==> src/rtl/multicycle_pkg.sv <==
// Shared definitions for the multicycle RV32 control path: FSM state
// encoding, ALU operation codes, opcode/funct3 values, datapath mux
// select codes and the branch-condition evaluator.
package multicycle_pkg;

    typedef enum logic [3:0] {
        ST_FETCH    = 4'd0,
        ST_DECODE   = 4'd1,
        ST_EXEC_R   = 4'd2,
        ST_EXEC_I   = 4'd3,
        ST_ALU_WB   = 4'd4,
        ST_MEM_ADDR = 4'd5,
        ST_MEM_RD   = 4'd6,
        ST_LD_WB    = 4'd7,
        ST_MEM_WR   = 4'd8,
        ST_BRANCH   = 4'd9,
        ST_JAL      = 4'd10,
        ST_TRAP     = 4'd11
    } state_t;

    // ALU operation select
    localparam logic [2:0] ALU_ADD = 3'b000;
    localparam logic [2:0] ALU_SUB = 3'b001;
    localparam logic [2:0] ALU_OR  = 3'b010;
    localparam logic [2:0] ALU_AND = 3'b011;
    localparam logic [2:0] ALU_SLT = 3'b100;

    // Major opcodes
    localparam logic [6:0] OP_RTYPE  = 7'b0110011;
    localparam logic [6:0] OP_ITYPE  = 7'b0010011;
    localparam logic [6:0] OP_LOAD   = 7'b0000011;
    localparam logic [6:0] OP_STORE  = 7'b0100011;
    localparam logic [6:0] OP_BRANCH = 7'b1100011;
    localparam logic [6:0] OP_JAL    = 7'b1101111;

    // ALU funct3 values
    localparam logic [2:0] F3_ADD = 3'b000;
    localparam logic [2:0] F3_SLT = 3'b010;
    localparam logic [2:0] F3_OR  = 3'b110;
    localparam logic [2:0] F3_AND = 3'b111;

    // Branch funct3 values
    localparam logic [2:0] F3_BEQ = 3'b000;
    localparam logic [2:0] F3_BNE = 3'b001;
    localparam logic [2:0] F3_BLT = 3'b100;
    localparam logic [2:0] F3_BGE = 3'b101;

    // Datapath mux select codes
    localparam logic [1:0] SRC_A_PC     = 2'b00;
    localparam logic [1:0] SRC_A_RS1    = 2'b01;
    localparam logic [1:0] SRC_A_OLDPC  = 2'b10;
    localparam logic [1:0] SRC_B_RS2    = 2'b00;
    localparam logic [1:0] SRC_B_FOUR   = 2'b01;
    localparam logic [1:0] SRC_B_IMM    = 2'b10;
    localparam logic [1:0] PC_SRC_ALU   = 2'b00;
    localparam logic [1:0] PC_SRC_ALUOUT = 2'b01;
    localparam logic [1:0] WB_ALUOUT    = 2'b00;
    localparam logic [1:0] WB_MEM       = 2'b01;
    localparam logic [1:0] WB_PC4       = 2'b10;

    // Returns {valid, taken}; the ALU has just computed rs1 - rs2, so
    // signed less-than is negative XOR overflow.
    function automatic logic [1:0] branch_eval(input logic [2:0] funct3,
                                               input logic       zero,
                                               input logic       negative,
                                               input logic       overflow);
        logic       lt;
        logic [1:0] res;
        lt  = negative ^ overflow;
        res = 2'b00;
        case (funct3)
            F3_BEQ:  res = {1'b1, zero};
            F3_BNE:  res = {1'b1, ~zero};
            F3_BLT:  res = {1'b1, lt};
            F3_BGE:  res = {1'b1, ~lt};
            default: res = 2'b00;
        endcase
        return res;
    endfunction

endpackage

==> src/rtl/multicycle_alu_decoder.sv <==
// ALU operation decoder: maps funct3 (and funct7[5] for R-type) to the
// ALU select code, flagging combinations the datapath does not implement.
module alu_decoder
    import multicycle_pkg::*;
(
    input  logic [2:0] i_funct3,
    input  logic       i_funct7_5,
    input  logic       i_is_rtype,
    output logic [2:0] o_alu_sel,
    output logic       o_valid
);

    // funct7[5] selects SUB only for R-type; I-type has no SUBI
    always_comb begin
        o_alu_sel = ALU_ADD;
        o_valid   = 1'b0;
        case (i_funct3)
            F3_ADD: begin
                o_valid   = 1'b1;
                o_alu_sel = (i_is_rtype && i_funct7_5) ? ALU_SUB : ALU_ADD;
            end
            F3_SLT: begin
                o_valid   = 1'b1;
                o_alu_sel = ALU_SLT;
            end
            F3_OR: begin
                o_valid   = 1'b1;
                o_alu_sel = ALU_OR;
            end
            F3_AND: begin
                o_valid   = 1'b1;
                o_alu_sel = ALU_AND;
            end
            default: begin
                o_valid   = 1'b0;
                o_alu_sel = ALU_ADD;
            end
        endcase
    end

endmodule

==> src/rtl/multicycle_ctrl.sv <==
// Main control FSM of the multicycle RV32 core. Sequences
// fetch/decode/execute/memory/writeback, drives ALU select and operand
// muxes, resolves branches from ALU flags and handshakes with the unified
// memory via mem_req/mem_ready.
module multicycle_ctrl
    import multicycle_pkg::*;
#(
    parameter bit RESET_TRAP = 1'b1
) (
    input  logic        clk,
    input  logic        rst_n,
    input  logic [31:0] instr,
    input  logic        zero,
    input  logic        negative,
    input  logic        overflow,
    input  logic        mem_ready,
    output logic        mem_req,
    output logic        mem_we,
    output logic        iord,
    output logic        ir_write,
    output logic        pc_write,
    output logic [1:0]  pc_src,
    output logic [1:0]  alu_src_a,
    output logic [1:0]  alu_src_b,
    output logic [2:0]  alu_sel,
    output logic        reg_write,
    output logic [1:0]  mem_to_reg,
    output logic        illegal_instr,
    output logic [3:0]  state_o
);

    state_t     r_state;
    // Low for the cycle following a reset edge: FETCH sits idle with all
    // strobes quiet so a reset during an access never leaves mem_req high
    // and a mem_ready still pending from the aborted access is ignored.
    logic       r_active;

    logic [6:0] w_opcode;
    logic [2:0] w_funct3;
    logic       w_funct7_5;
    logic [2:0] w_dec_sel;
    logic       w_dec_valid;
    logic [1:0] w_br;
    logic       w_br_valid;
    logic       w_br_taken;
    logic       w_unused_bits;

    assign w_opcode      = instr[6:0];
    assign w_funct3      = instr[14:12];
    assign w_funct7_5    = instr[30];
    assign w_unused_bits = ^{instr[31], instr[29:15], instr[11:7]};

    assign w_br       = branch_eval(w_funct3, zero, negative, overflow);
    assign w_br_valid = w_br[1];
    assign w_br_taken = w_br[0];

    alu_decoder u_alu_decoder (
        .i_funct3   (w_funct3),
        .i_funct7_5 (w_funct7_5),
        .i_is_rtype (r_state == ST_EXEC_R),
        .o_alu_sel  (w_dec_sel),
        .o_valid    (w_dec_valid)
    );

    // State register and next-state sequencing
    always_ff @(posedge clk) begin
        if (!rst_n) begin
            r_state  <= ST_FETCH;
            r_active <= 1'b0;
        end else begin
            r_active <= 1'b1;
            case (r_state)
                ST_FETCH: begin
                    if (r_active && mem_ready) r_state <= ST_DECODE;
                end
                ST_DECODE: begin
                    case (w_opcode)
                        OP_RTYPE:           r_state <= ST_EXEC_R;
                        OP_ITYPE:           r_state <= ST_EXEC_I;
                        OP_LOAD, OP_STORE:  r_state <= ST_MEM_ADDR;
                        OP_BRANCH:          r_state <= ST_BRANCH;
                        OP_JAL:             r_state <= ST_JAL;
                        default: begin
                            if (RESET_TRAP) r_state <= ST_TRAP;
                            else            r_state <= ST_FETCH;
                        end
                    endcase
                end
                ST_EXEC_R, ST_EXEC_I: begin
                    if (w_dec_valid)     r_state <= ST_ALU_WB;
                    else if (RESET_TRAP) r_state <= ST_TRAP;
                    else                 r_state <= ST_FETCH;
                end
                ST_ALU_WB:   r_state <= ST_FETCH;
                ST_MEM_ADDR: begin
                    if (w_opcode == OP_LOAD) r_state <= ST_MEM_RD;
                    else                     r_state <= ST_MEM_WR;
                end
                ST_MEM_RD: begin
                    if (mem_ready) r_state <= ST_LD_WB;
                end
                ST_LD_WB:    r_state <= ST_FETCH;
                ST_MEM_WR: begin
                    if (mem_ready) r_state <= ST_FETCH;
                end
                ST_BRANCH: begin
                    if (!w_br_valid && RESET_TRAP) r_state <= ST_TRAP;
                    else                           r_state <= ST_FETCH;
                end
                ST_JAL:      r_state <= ST_FETCH;
                ST_TRAP:     r_state <= ST_TRAP;
                default:     r_state <= ST_FETCH;
            endcase
        end
    end

    // Output decode from state; FETCH strobes and BRANCH pc_write also use inputs
    always_comb begin
        mem_req       = 1'b0;
        mem_we        = 1'b0;
        iord          = 1'b0;
        ir_write      = 1'b0;
        pc_write      = 1'b0;
        pc_src        = PC_SRC_ALU;
        alu_src_a     = SRC_A_PC;
        alu_src_b     = SRC_B_RS2;
        alu_sel       = ALU_ADD;
        reg_write     = 1'b0;
        mem_to_reg    = WB_ALUOUT;
        illegal_instr = 1'b0;
        case (r_state)
            ST_FETCH: begin
                if (r_active) begin
                    mem_req   = 1'b1;
                    ir_write  = mem_ready;
                    pc_write  = mem_ready;
                    alu_src_a = SRC_A_PC;
                    alu_src_b = SRC_B_FOUR;
                    alu_sel   = ALU_ADD;
                end
            end
            ST_DECODE: begin
                alu_src_a = SRC_A_OLDPC;
                alu_src_b = SRC_B_IMM;
                alu_sel   = ALU_ADD;
            end
            ST_EXEC_R: begin
                alu_src_a = SRC_A_RS1;
                alu_src_b = SRC_B_RS2;
                alu_sel   = w_dec_sel;
            end
            ST_EXEC_I: begin
                alu_src_a = SRC_A_RS1;
                alu_src_b = SRC_B_IMM;
                alu_sel   = w_dec_sel;
            end
            ST_ALU_WB: begin
                reg_write  = 1'b1;
                mem_to_reg = WB_ALUOUT;
            end
            ST_MEM_ADDR: begin
                alu_src_a = SRC_A_RS1;
                alu_src_b = SRC_B_IMM;
                alu_sel   = ALU_ADD;
            end
            ST_MEM_RD: begin
                mem_req = 1'b1;
                iord    = 1'b1;
            end
            ST_LD_WB: begin
                reg_write  = 1'b1;
                mem_to_reg = WB_MEM;
            end
            ST_MEM_WR: begin
                mem_req = 1'b1;
                mem_we  = 1'b1;
                iord    = 1'b1;
            end
            ST_BRANCH: begin
                alu_src_a = SRC_A_RS1;
                alu_src_b = SRC_B_RS2;
                alu_sel   = ALU_SUB;
                pc_src    = PC_SRC_ALUOUT;
                pc_write  = w_br_valid & w_br_taken;
            end
            ST_JAL: begin
                pc_src     = PC_SRC_ALUOUT;
                pc_write   = 1'b1;
                reg_write  = 1'b1;
                mem_to_reg = WB_PC4;
            end
            ST_TRAP: begin
                illegal_instr = 1'b1;
            end
            default: begin
                illegal_instr = 1'b0;
            end
        endcase
    end

    assign state_o = r_state;

endmodule
==> config.mk <==
export PLATFORM = ihp-sg13g2
export DESIGN_NAME = multicycle_ctrl
export DESIGN_NICKNAME = d
export VERILOG_FILES = /design/src/rtl/multicycle_pkg.sv /design/src/rtl/multicycle_alu_decoder.sv /design/src/rtl/multicycle_ctrl.sv
export SDC_FILE = /design/constraint.sdc
export NUM_CORES = 1
export LEC_CHECK = 0
export BUFFER_PORTS_ARGS = -buffer_cell sg13g2_buf_4
export CORE_AREA = 20 20 83 86
export DETAILED_ROUTE_END_ITERATION = 10
export DIE_AREA = 0 0 103 106
export PLACE_DENSITY = 0.76
export SYNTH_ARGS = -nofsm -noshare
export SYNTH_HDL_FRONTEND = slang
export SYNTH_HIERARCHICAL = 1
export SYNTH_SLANG_ARGS = --single-unit
export TNS_END_PERCENT = 50
==> constraint.sdc <==
create_clock -name clk -period 1 [get_ports clk]
set_clock_uncertainty 0.1 [all_clocks]
set_input_delay 0 -clock clk [delete_from_list [all_inputs] [get_ports clk]]
set_output_delay 0 -clock clk [all_outputs]
set_load 0.02 [all_outputs]
==> impl_metrics.py, run 1 <==
metrics = {
    "pwr": {
        "power.density_mw_per_mm2": 814,
        "leakage_nw": 111,
        "vdd_ir_drop_max_mv": 7.57,
        "finalPower_mw": 1.94,
    },
    "setup_path": {
        "critPathCaptureType": "primary output",
        "cp_data_required_time_ns": 0.90,
        "worst-path-max-fanout": 5,
        "worstSetupPathType": "reg -> out",
        "reg2reg_depth": 7,
        "worst_ep_arrival_time_ns": 1.08,
        "crit_path_start_kind": "register",
    },
    "drt": {
        "dr.pass1.iters": 4,
        "routed_wl_um": 4510,
        "top_layer_used": "Metal4",
        "metal3_length_um": 1640,
        "wl_metal2_um": 2740,
        "drt-initial-drc-count": 101,
        "ant_nets": 0,
        "post_drt_wl_per_cell_um": 23.4,
        "vias": 1059,
        "drc": 0,
        "routed_via_density": 5.49,
        "metal4WireLength_um": 140,
    },
    "timing": {
        "hold_viol": 0,
        "setup_violations": 15,
        "max_freq_ghz": 0.850,
        "relSlewSlack_pct": 92.2,
        "rsz0062_at_grt": "yes",
        "setup_ws_ns": -0.177,
        "slew_violations": 0,
        "period_share_pct": 118,
        "drv_fanout": 0,
        "worstMarginPinSlew_ns": 0.196,
        "min_period_ns": 1.18,
    },
    "floorplanning": {
        "rows": 16,
        "well_tap_count": 0,
        "die_w_um": 103,
        "start_util_pct": 33.2,
        "dieHeight_um": 106,
        "ios": 60,
        "design.core.area_sq_mm": 0.00377,
        "die-area_sq_mm": 0.0109,
    },
    "final_layout": {
        "antenna_cells": 0,
        "fillers": 201,
        "final_core_util_pct": 63.1,
        "final_common_cell": "buf_4",
        "final_cell_mix": "31 x buf_4, 27 x buf_1, 14 x a21oi_1",
        "syn2layout_area_growth_pct": 90.1,
        "nNetsFinal": 232,
        "drive_gt1_share_pct": 43.5,
    },
    "synth": {
        "synth_cell_type_count": 29,
        "yosysSeqAreaShare_pct": 19.6,
        "synth_comb_area_leader": "simple AND/OR/NAND/NOR gates",
        "syn_area_sq_mm": 0.00125,
        "ys.warnings.count": 4,
        "synth_compound_area_share_pct": 20.7,
        "synth_area_per_cell_sq_um": 11.4,
        "netlist_instances": 110,
        "synth_xor_area_share_pct": 2.32,
        "ys_ff_latch": 5,
        "yosys.area_share.simple_pct": 46.7,
        "synth.mux.area_fraction_pct": 1.45,
    },
    "clock_network": {
        "numCtsBuffers": 3,
        "root_buffer": "buf_2",
        "cts_tree": "built",
        "cts.path.max_buffers": 2,
        "cts_sinks": 5,
        "clk_pin_slew_worst_paths_ns": 0.05,
        "h-tree-depth": 1,
        "clk_latency_ns": 0.15,
    },
    "place": {
        "io_buffer_count": 37,
        "gp_congestion": 0.554,
        "dpl.hpwl_um": 3190,
    },
    "global_route": {
        "antenna_found_initial": 0,
        "grt_max_degree": 9,
        "grt_pass1_wl_um": 6340,
        "grt_pass1_vias": 976,
        "grtUsageTotal_pct": 5.32,
        "grt_overflow": 0,
    },
    "job": {
        "drv_cap": 0,
    },
    "worst_hold_path": {
        "holdCritPathClass": "in -> reg",
        "min_delay_path_depth": 5,
    },
    "status": {
        "violations": "setup timing",
        "outcome": "finished with violations",
    },
}
[final timing paths]
path	startpoint	to	slack (ns)
hold reg to reg	state_o[3]	state_o[2]	0.41
setup reg to reg	state_o[1]	state_o[0]	-0.14
setup / recovery	state_o[1]	alu_sel[0]	-0.18
hold / removal	instr[4]	state_o[1]	0.08
[per-stage QoR]
step	cell area (sq um)	cells	hold WS (ns)	setup TNS [ns]	setup WS, ns
after floorplan	1330	114	-0.0678	-0.0286	-0.0213
after global placement	1930	165	0.00447	0	0.00219
after detailed placement	1930	165	0.00548	-0.110	-0.0376
after CTS	2130	181	0.0828	-0.931	-0.140
after global routing	2380	193	0.0891	-2.45	-0.242
final	2380	193	0.0826	-1.38	-0.177
[critical path, stage by stage, from the launching register on]
cell	delay, ns
dfrbpq_2	0.21
nor2b_2	0.12
and2_1	0.10
nand3b_1	0.08
o21ai_1	0.11
a22oi_1	0.11
nor2_2	0.09
buf_8	0.09
[layout make-up]
| class | count | area, sq um | share of cell area, % |
|---|---|---|---|
| inverters | 4 | 23.6 | 0.991 |
| clock inverters | 1 | 5.44 | 0.229 |
| multi-input cells | 93 | 978 | 41.1 |
| clock buffers | 3 | 27.2 | 1.14 |
| repair buffers | 81 | 1050 | 44.1 |
| flip-flops and latches | 5 | 252 | 10.6 |
| tie cells | 6 | 43.5 | 1.83 |
[per-layer routing]
layer,vias to the layer above,track usage (%)
Metal5,-,0
Metal4,0,0
Metal3,33,6.48
Metal2,487,16.3
Metal1,539,-
[registers in the layout (all words and copies together), names as in the netlist]
signal    count
r_active      1
state_o       4
[synthesized netlist by cell type]
| master | instances | area, sq um |
|---|---|---|
| nand3b_1 | 2 | 25.4 |
| buf_2 | 2 | 18.1 |
| a221oi_1 | 1 | 14.5 |
| xnor2_1 | 2 | 29.0 |
| o21ai_1 | 9 | 81.6 |
| nand4_1 | 1 | 10.9 |
| nand2b_2 | 2 | 29.0 |
| nand3_1 | 3 | 27.2 |
| or3_1 | 1 | 12.7 |
| nor4_1 | 3 | 32.7 |
| nor2_1 | 12 | 87.1 |
| and2_1 | 5 | 45.4 |
| nand2b_1 | 7 | 63.5 |
| tielo | 1 | 7.26 |
| inv_1 | 4 | 21.8 |
| a21oi_2 | 1 | 14.5 |
| a21oi_1 | 14 | 127 |
| nor3_1 | 4 | 36.3 |
| dfrbpq_1 | 5 | 245 |
| a22oi_1 | 2 | 21.7 |
| nor2b_1 | 6 | 54.4 |
| and3_1 | 2 | 25.4 |
| nand2_1 | 8 | 58.1 |
| buf_1 | 2 | 14.5 |
| mux2_1 | 1 | 18.1 |
| tiehi | 1 | 7.26 |
| buf_8 | 2 | 47.2 |
| or2_1 | 6 | 54.4 |
| nor4_2 | 1 | 21.8 |
[logic make-up (layout without fill, tap and decap cells)]
kind of cell           Yosys count  in the layout
AO/OA/AOI/OAI                   27             27
XOR/XNOR                         2              2
other                            2              6
multiplexers                     1              1
buffers and inverters           10             89
flip-flops                       5              5
AND/OR/NAND/NOR                 63             63
[report_power, final]
| group | total [mW] | internal [mW] | switching, mW |
|---|---|---|---|
| sequential | 0.405 | 0.348 | 0.0572 |
| combinational | 1.41 | 0.764 | 0.648 |
| clock | 0.121 | 0.0620 | 0.0585 |
| total | 1.94 | 1.17 | 0.763 |
[repair_timing]
| action | CTS | global route |
|---|---|---|
| cloned | 0 | 0 |
| setup endpoints to repair | 15 | 18 |
| setup buffers | 11 | 12 |
| resized for setup | 11 | 28 |
| pin swaps | 6 | 8 |
| hold endpoints to repair | 5 | 0 |
| hold buffers | 1 | 0 |
No activity file was read; power rests on OpenSTA's default activity.
==> run 2: changes to the inputs <==
ABC_AREA = 1   (was not set)
==> run 2 against run 1 <==
  * The run still ends with setup timing unresolved
  * Total power down 3.7%
  * Die area unchanged
  * Clock-buffer cell count unchanged
  * Maximum frequency up 6.1%
  * Utilization down 6.0 points
==> impl_metrics.py, run 2 <==
metrics = {
    "drt": {
        "drt-initial-drc-count": 62,
        "drc": 0,
        "routed_wl_um": 3900,
        "metal3_length_um": 1320,
        "dr.pass1.iters": 4,
        "routed_via_density": 4.78,
        "vias": 960,
        "wl_metal2_um": 2440,
        "ant_nets": 0,
        "post_drt_wl_per_cell_um": 19.4,
        "metal4WireLength_um": 136,
    },
    "timing": {
        "rsz0062_at_grt": "yes",
        "min_period_ns": 1.11,
        "max_freq_ghz": 0.902,
        "period_share_pct": 111,
        "hold_viol": 0,
        "tns_ns": -0.635,
        "relSlewSlack_pct": 93.5,
        "drv_fanout": 0,
        "slew_violations": 0,
        "setup_ws_ns": -0.109,
        "setup_violations": 11,
        "worstMarginPinSlew_ns": 0.162,
    },
    "synth": {
        "synthFlopType": "dfrbpq_1",
        "ys.warnings.count": 4,
        "yosysSeqAreaShare_pct": 19.5,
        "netlist_instances": 130,
        "synth_cell_type_count": 23,
        "ys_ff_latch": 5,
        "synth_comb_area_leader": "simple AND/OR/NAND/NOR gates",
        "synth_xor_area_share_pct": 1.15,
        "synth_commonest_cells": "23 x inv_1, 21 x nor2_1, 19 x nand2_1",
        "synth_top_area_share_pct": 19.5,
        "synth_compound_area_share_pct": 11.0,
        "synth.mux.area_fraction_pct": 0,
        "yosys-top-cells-area": "dfrbpq_1 19%, nor2_1 12%, nand2_1 11%, inv_1 9.9%, nand2_2 6.9%",
        "synth_area_per_cell_sq_um": 9.69,
        "syn_area_sq_mm": 0.00126,
        "yosys.area_share.simple_pct": 52.4,
        "yosysTopAreaCell": "dfrbpq_1",
        "yosysMostFrequentCell": "inv_1",
    },
    "floorplanning": {
        "design.core.area_sq_mm": 0.00377,
        "die_w_um": 103,
        "die-area_sq_mm": 0.0109,
        "dieHeight_um": 106,
        "start_util_pct": 33.4,
        "rows": 16,
        "ios": 60,
        "well_tap_count": 0,
    },
    "final_layout": {
        "nNetsFinal": 240,
        "final_core_util_pct": 57.1,
        "drive_gt1_share_pct": 49.3,
        "final_common_cell": "buf_4",
        "fin_area_sq_mm": 0.00216,
        "fin_cells": 201,
        "antenna_cells": 0,
        "syn2layout_area_growth_pct": 71.2,
        "largest_register_ffs": 4,
        "final_cell_mix": "37 x buf_4, 18 x inv_1, 18 x buf_1",
    },
    "clock_network": {
        "clk_pin_slew_worst_paths_ns": 0.04,
        "cts.path.max_buffers": 2,
        "h-tree-depth": 1,
        "root_buffer": "buf_2",
        "cts_tree": "built",
        "numCtsBuffers": 3,
        "clk_latency_ns": 0.15,
        "cts_sinks": 5,
    },
    "setup_path": {
        "cp_data_required_time_ns": 0.90,
        "crit_path_start_kind": "register",
        "worst-path-max-fanout": 4,
        "critPathCaptureType": "primary output",
        "worstSetupPathType": "reg -> out",
        "worst_ep_arrival_time_ns": 1.01,
    },
    "global_route": {
        "grt_max_degree": 6,
        "grt_overflow": 0,
        "grt_use_metal4_pct": 0,
        "gr-usage-metal3_pct": 6.06,
        "antenna_found_initial": 0,
        "metal2_usage_pct": 15.6,
        "grt_pass1_wl_um": 5950,
        "top_usage_layer": "Metal2",
        "grt_pass1_vias": 907,
        "grtUsageTotal_pct": 5.05,
    },
    "pwr": {
        "leakage_nw": 118,
        "vdd_ir_drop_max_mv": 10.3,
        "power.density_mw_per_mm2": 866,
    },
    "worst_hold_path": {
        "holdCritPathClass": "in -> reg",
    },
    "place": {
        "post_dp_cell_area_sq_mm": 0.00189,
        "gp_congestion": 0.484,
        "dpl.hpwl_um": 3070,
        "io_buffer_count": 37,
        "placedCellCount": 179,
    },
    "status": {
        "outcome": "finished with violations",
        "violations": "setup timing",
    },
    "job": {
        "drv_cap": 0,
    },
}
==> run 2: path summary, 6_finish.rpt <==
kind | cells past startpoint | end | slack, ns | startpoint
worst max register to register | 8 | state_o[0] | -0.09 | state_o[1]
worst min-delay path | 6 | state_o[1] | 0.1 | instr[5]
worst max-delay path | 10 | alu_sel[0] | -0.11 | state_o[2]
worst min register to register | 4 | state_o[3] | 0.43 | state_o[3]
==> run 2: logic make-up after synthesis <==
logic type,Yosys count
xor gates and xnor gates,1
buffers and inverters,31
other,2
AOI/OAI and AO/OA,14
and+or+nand+nor,77
DFF,5
==> run 2: where the power goes <==
group	internal [mW]	total (mW)	switching (mW)
Sequential	0.358	0.396	0.0376
Combinational	0.605	1.36	0.750
Clock	0.0618	0.115	0.0531
==> run 2: timing repair <==
item	4_1_cts	5_1_grt
hold buffers	1	0
setup buffers	9	8
hold endpoints to repair	5	0
resized for setup	21	8
pin swaps	10	9
endpoints found under the setup margin	12	18
==> run 2: per-stage QoR <==
stage | hold WS [ns] | setup slack [ns] | power, mW
after floorplan | -0.0678 | 0.00782 | 1.00
after global placement | 0.00188 | -0.0124 | 1.49
after detailed placement | 0.00376 | -0.0490 | 1.53
after CTS | 0.0824 | -0.0966 | 1.79
after global routing | 0.118 | -0.183 | 2.01
final | 0.0984 | -0.109 | 1.87
==> run 2: per-layer routing <==
metal / up-vias / share of wire, %
Metal5: - / 0.051
Metal1: 526 / -
Metal2: 404 / 63
Metal4: 2 / 3.5
Metal3: 28 / 34
==> run 2: area by class of cell <==
cell class	count	area (sq um)
fill	224	1620
multi-input combinational	92	880
timing repair buffer	64	757
sequential	5	252
inverter	30	191
tie	6	43.5
clock buffer	3	27.2
clock inverter	1	5.44
==> run 2: worst max-delay path: stages (launching register included) <==
cell and delay [ns]:
dfrbpq_2 0.20, nor2_2 0.09, inv_2 0.05, nor2_2 0.06
inv_1 0.03, nor2_1 0.05, nand3_1 0.07, nand2_1 0.05
inv_2 0.03, o21ai_1 0.10, buf_4 0.13
==> run 3: changes to the inputs <==
PLACE_DENSITY = 0.69   (was 0.76)
TNS_END_PERCENT = not set   (was 50)
==> run 3 against run 2 <==
  * The flow still finishes with violations (setup timing)
  * Largest power group unchanged
  * Setup slack better by 0.0090 ns
  * Global-route usage shrank 0.30 points
  * Highest routed layer is now Metal4
  * Cell area increased by 13%
  * Sequential share of layout area down 1.4 points
  * Clock-buffer cell count did not move
  * Flip-flop and latch count stayed put
  * Critical path depth is the same
  * Register-to-register slack barely moved
  * Die area did not move
==> impl_metrics.py, run 3 (synthesized netlist as in run 2, its figures left out) <==
metrics = {
    "drt": {
        "metal4WireLength_um": 96,
        "wl_metal2_um": 2380,
        "metal3_length_um": 1660,
        "drc": 0,
        "drt-initial-drc-count": 61,
        "routed_via_density": 4.74,
        "routed_wl_um": 4130,
        "dr.pass1.iters": 4,
        "ant_nets": 0,
        "vias": 1020,
        "post_drt_wl_per_cell_um": 19.2,
    },
    "setup_path": {
        "reg2reg_depth": 9,
        "regToRegStartpoint": "state_o[0]",
        "critPathCaptureType": "primary output",
        "cp_data_required_time_ns": 0.90,
        "crit_path_start_kind": "register",
        "worst_ep_arrival_time_ns": 1.00,
        "worstSetupPathType": "reg -> out",
        "worst-path-max-fanout": 4,
        "r2r-end": "state_o[0]",
        "r2r_slack_ns": -0.1,
    },
    "final_layout": {
        "largest_register_ffs": 4,
        "final_cell_mix": "29 x buf_4, 26 x buf_1, 19 x nor2_2",
        "final_core_util_pct": 64.8,
        "final_common_cell": "buf_4",
        "nNetsFinal": 254,
        "syn2layout_area_growth_pct": 94.2,
        "antenna_cells": 0,
        "fin_cells": 215,
        "fillers": 191,
        "drive_gt1_share_pct": 55.3,
        "register_area_sq_um": 252,
        "multiInputGateArea_sq_um": 916,
    },
    "clock_network": {
        "root_buffer": "buf_2",
        "cts_tree": "built",
        "cts_sinks": 5,
        "h-tree-depth": 1,
        "cts.path.max_buffers": 2,
        "numCtsBuffers": 3,
        "clk_latency_ns": 0.15,
        "clk_pin_slew_worst_paths_ns": 0.04,
    },
    "timing": {
        "relSlewSlack_pct": 94.4,
        "setup_ws_ns": -0.0997,
        "setup_violations": 14,
        "rsz0062_at_grt": "yes",
        "max_freq_ghz": 0.909,
        "min_period_ns": 1.10,
        "period_share_pct": 110,
        "hold_viol": 0,
        "drv_fanout": 0,
        "worstMarginPinSlew_ns": 0.141,
        "slew_violations": 0,
        "holdWs_ns": 0.0980,
    },
    "place": {
        "dpl.hpwl_um": 3090,
        "io_buffer_count": 37,
        "gp_congestion": 0.549,
        "placedCellCount": 186,
        "dp_slack_ns": -0.0235,
    },
    "floorplanning": {
        "start_util_pct": 33.4,
        "die_w_um": 103,
        "die-area_sq_mm": 0.0109,
        "dieHeight_um": 106,
        "ios": 60,
        "well_tap_count": 0,
        "design.core.area_sq_mm": 0.00377,
        "rows": 16,
    },
    "pwr": {
        "p_int_mw": 1.31,
        "p_seq_share_pct": 18.0,
        "p_switching_mw": 0.946,
        "combPwrFrac_pct": 76.8,
        "vdd_ir_drop_max_mv": 13.2,
        "clkPwrFrac_pct": 5.2,
        "leakage_nw": 111,
        "finalPower_mw": 2.26,
        "power.density_mw_per_mm2": 923,
        "netSwitchingFraction_pct": 41.9,
    },
    "global_route": {
        "top_usage_layer": "Metal2",
        "grt_use_metal4_pct": 0,
        "grtUsageTotal_pct": 4.75,
        "metal2_usage_pct": 13.5,
        "antenna_found_initial": 0,
        "grt_max_degree": 6,
        "gr-usage-metal3_pct": 6.55,
        "grt_pass1_wl_um": 5850,
        "grt_pass1_vias": 991,
        "grt_overflow": 0,
    },
    "worst_hold_path": {
        "hold_end": "state_o[1]",
        "min_from": "instr[5]",
        "holdCritPathClass": "in -> reg",
        "min_delay_path_depth": 6,
    },
    "status": {
        "outcome": "finished with violations",
        "violations": "setup timing",
    },
    "job": {
        "drv_cap": 0,
    },
}
run 3: worst max-delay path by stage:
stage                      end  slack (ns)  cells after the start       start
floorplan           state_o[0]       0.008                      6  state_o[2]
global placement    state_o[2]      -0.009                      8  state_o[2]
detailed placement  state_o[2]       -0.02                      8  state_o[2]
CTS                 alu_sel[0]        -0.1                     10  state_o[2]
global route        alu_sel[0]       -0.19                     10  state_o[2]
finish              alu_sel[0]        -0.1                     10  state_o[2]
run 3: worst max-delay path, cell delays in order (launching register included):
cell and delay, ns:
dfrbpq_2 0.20, nor2_2 0.10, inv_2 0.05, nor2_2 0.06, inv_2 0.03, nor2_2 0.04, nand3_1 0.08, nand2_1 0.04
inv_1 0.03, o21ai_1 0.08, buf_4 0.12
run 3: layer usage:
layer | part of all wire [%] | vias up
Metal5 | 0 | -
Metal4 | 2.3 | 0
Metal3 | 40 | 21
Metal2 | 58 | 447
Metal1 | - | 552
run 3: area by class of cell:
type	instances	area share (%)
repair buffers	78	40.9
tie cells	6	1.78
clock buffers	3	1.11
flip-flops and latches	5	10.3
inverters	30	8.23
multi-input cells	92	37.5
clock inverters	1	0.223
run 3: power by group through the flow:
stage          clock network (mW)  registers [mW]  logic, mW
2_1_floorplan                   0           0.438      0.565
3_3_place_gp                    0           0.410       1.12
3_5_place_dp                    0           0.414       1.13
4_1_cts                     0.116           0.403       1.40
5_1_grt                     0.122           0.408       1.86
6_report                    0.117           0.407       1.73
run 3: per-stage QoR:
stage          setup TNS, ns  area [sq um]
3_3_place_gp        -0.00916          1940
2_1_floorplan              0          1290
6_report              -0.697          2450
4_1_cts               -0.325          2230
5_1_grt                -1.49          2450
3_5_place_dp         -0.0470          1940
run 3: repair_timing:
item	CTS	global route
hold buffers	1	0
endpoints found under the setup margin	15	20
pin swaps	15	22
gates resized for setup	30	32
setup buffers	18	11
hold endpoints to repair	5	0
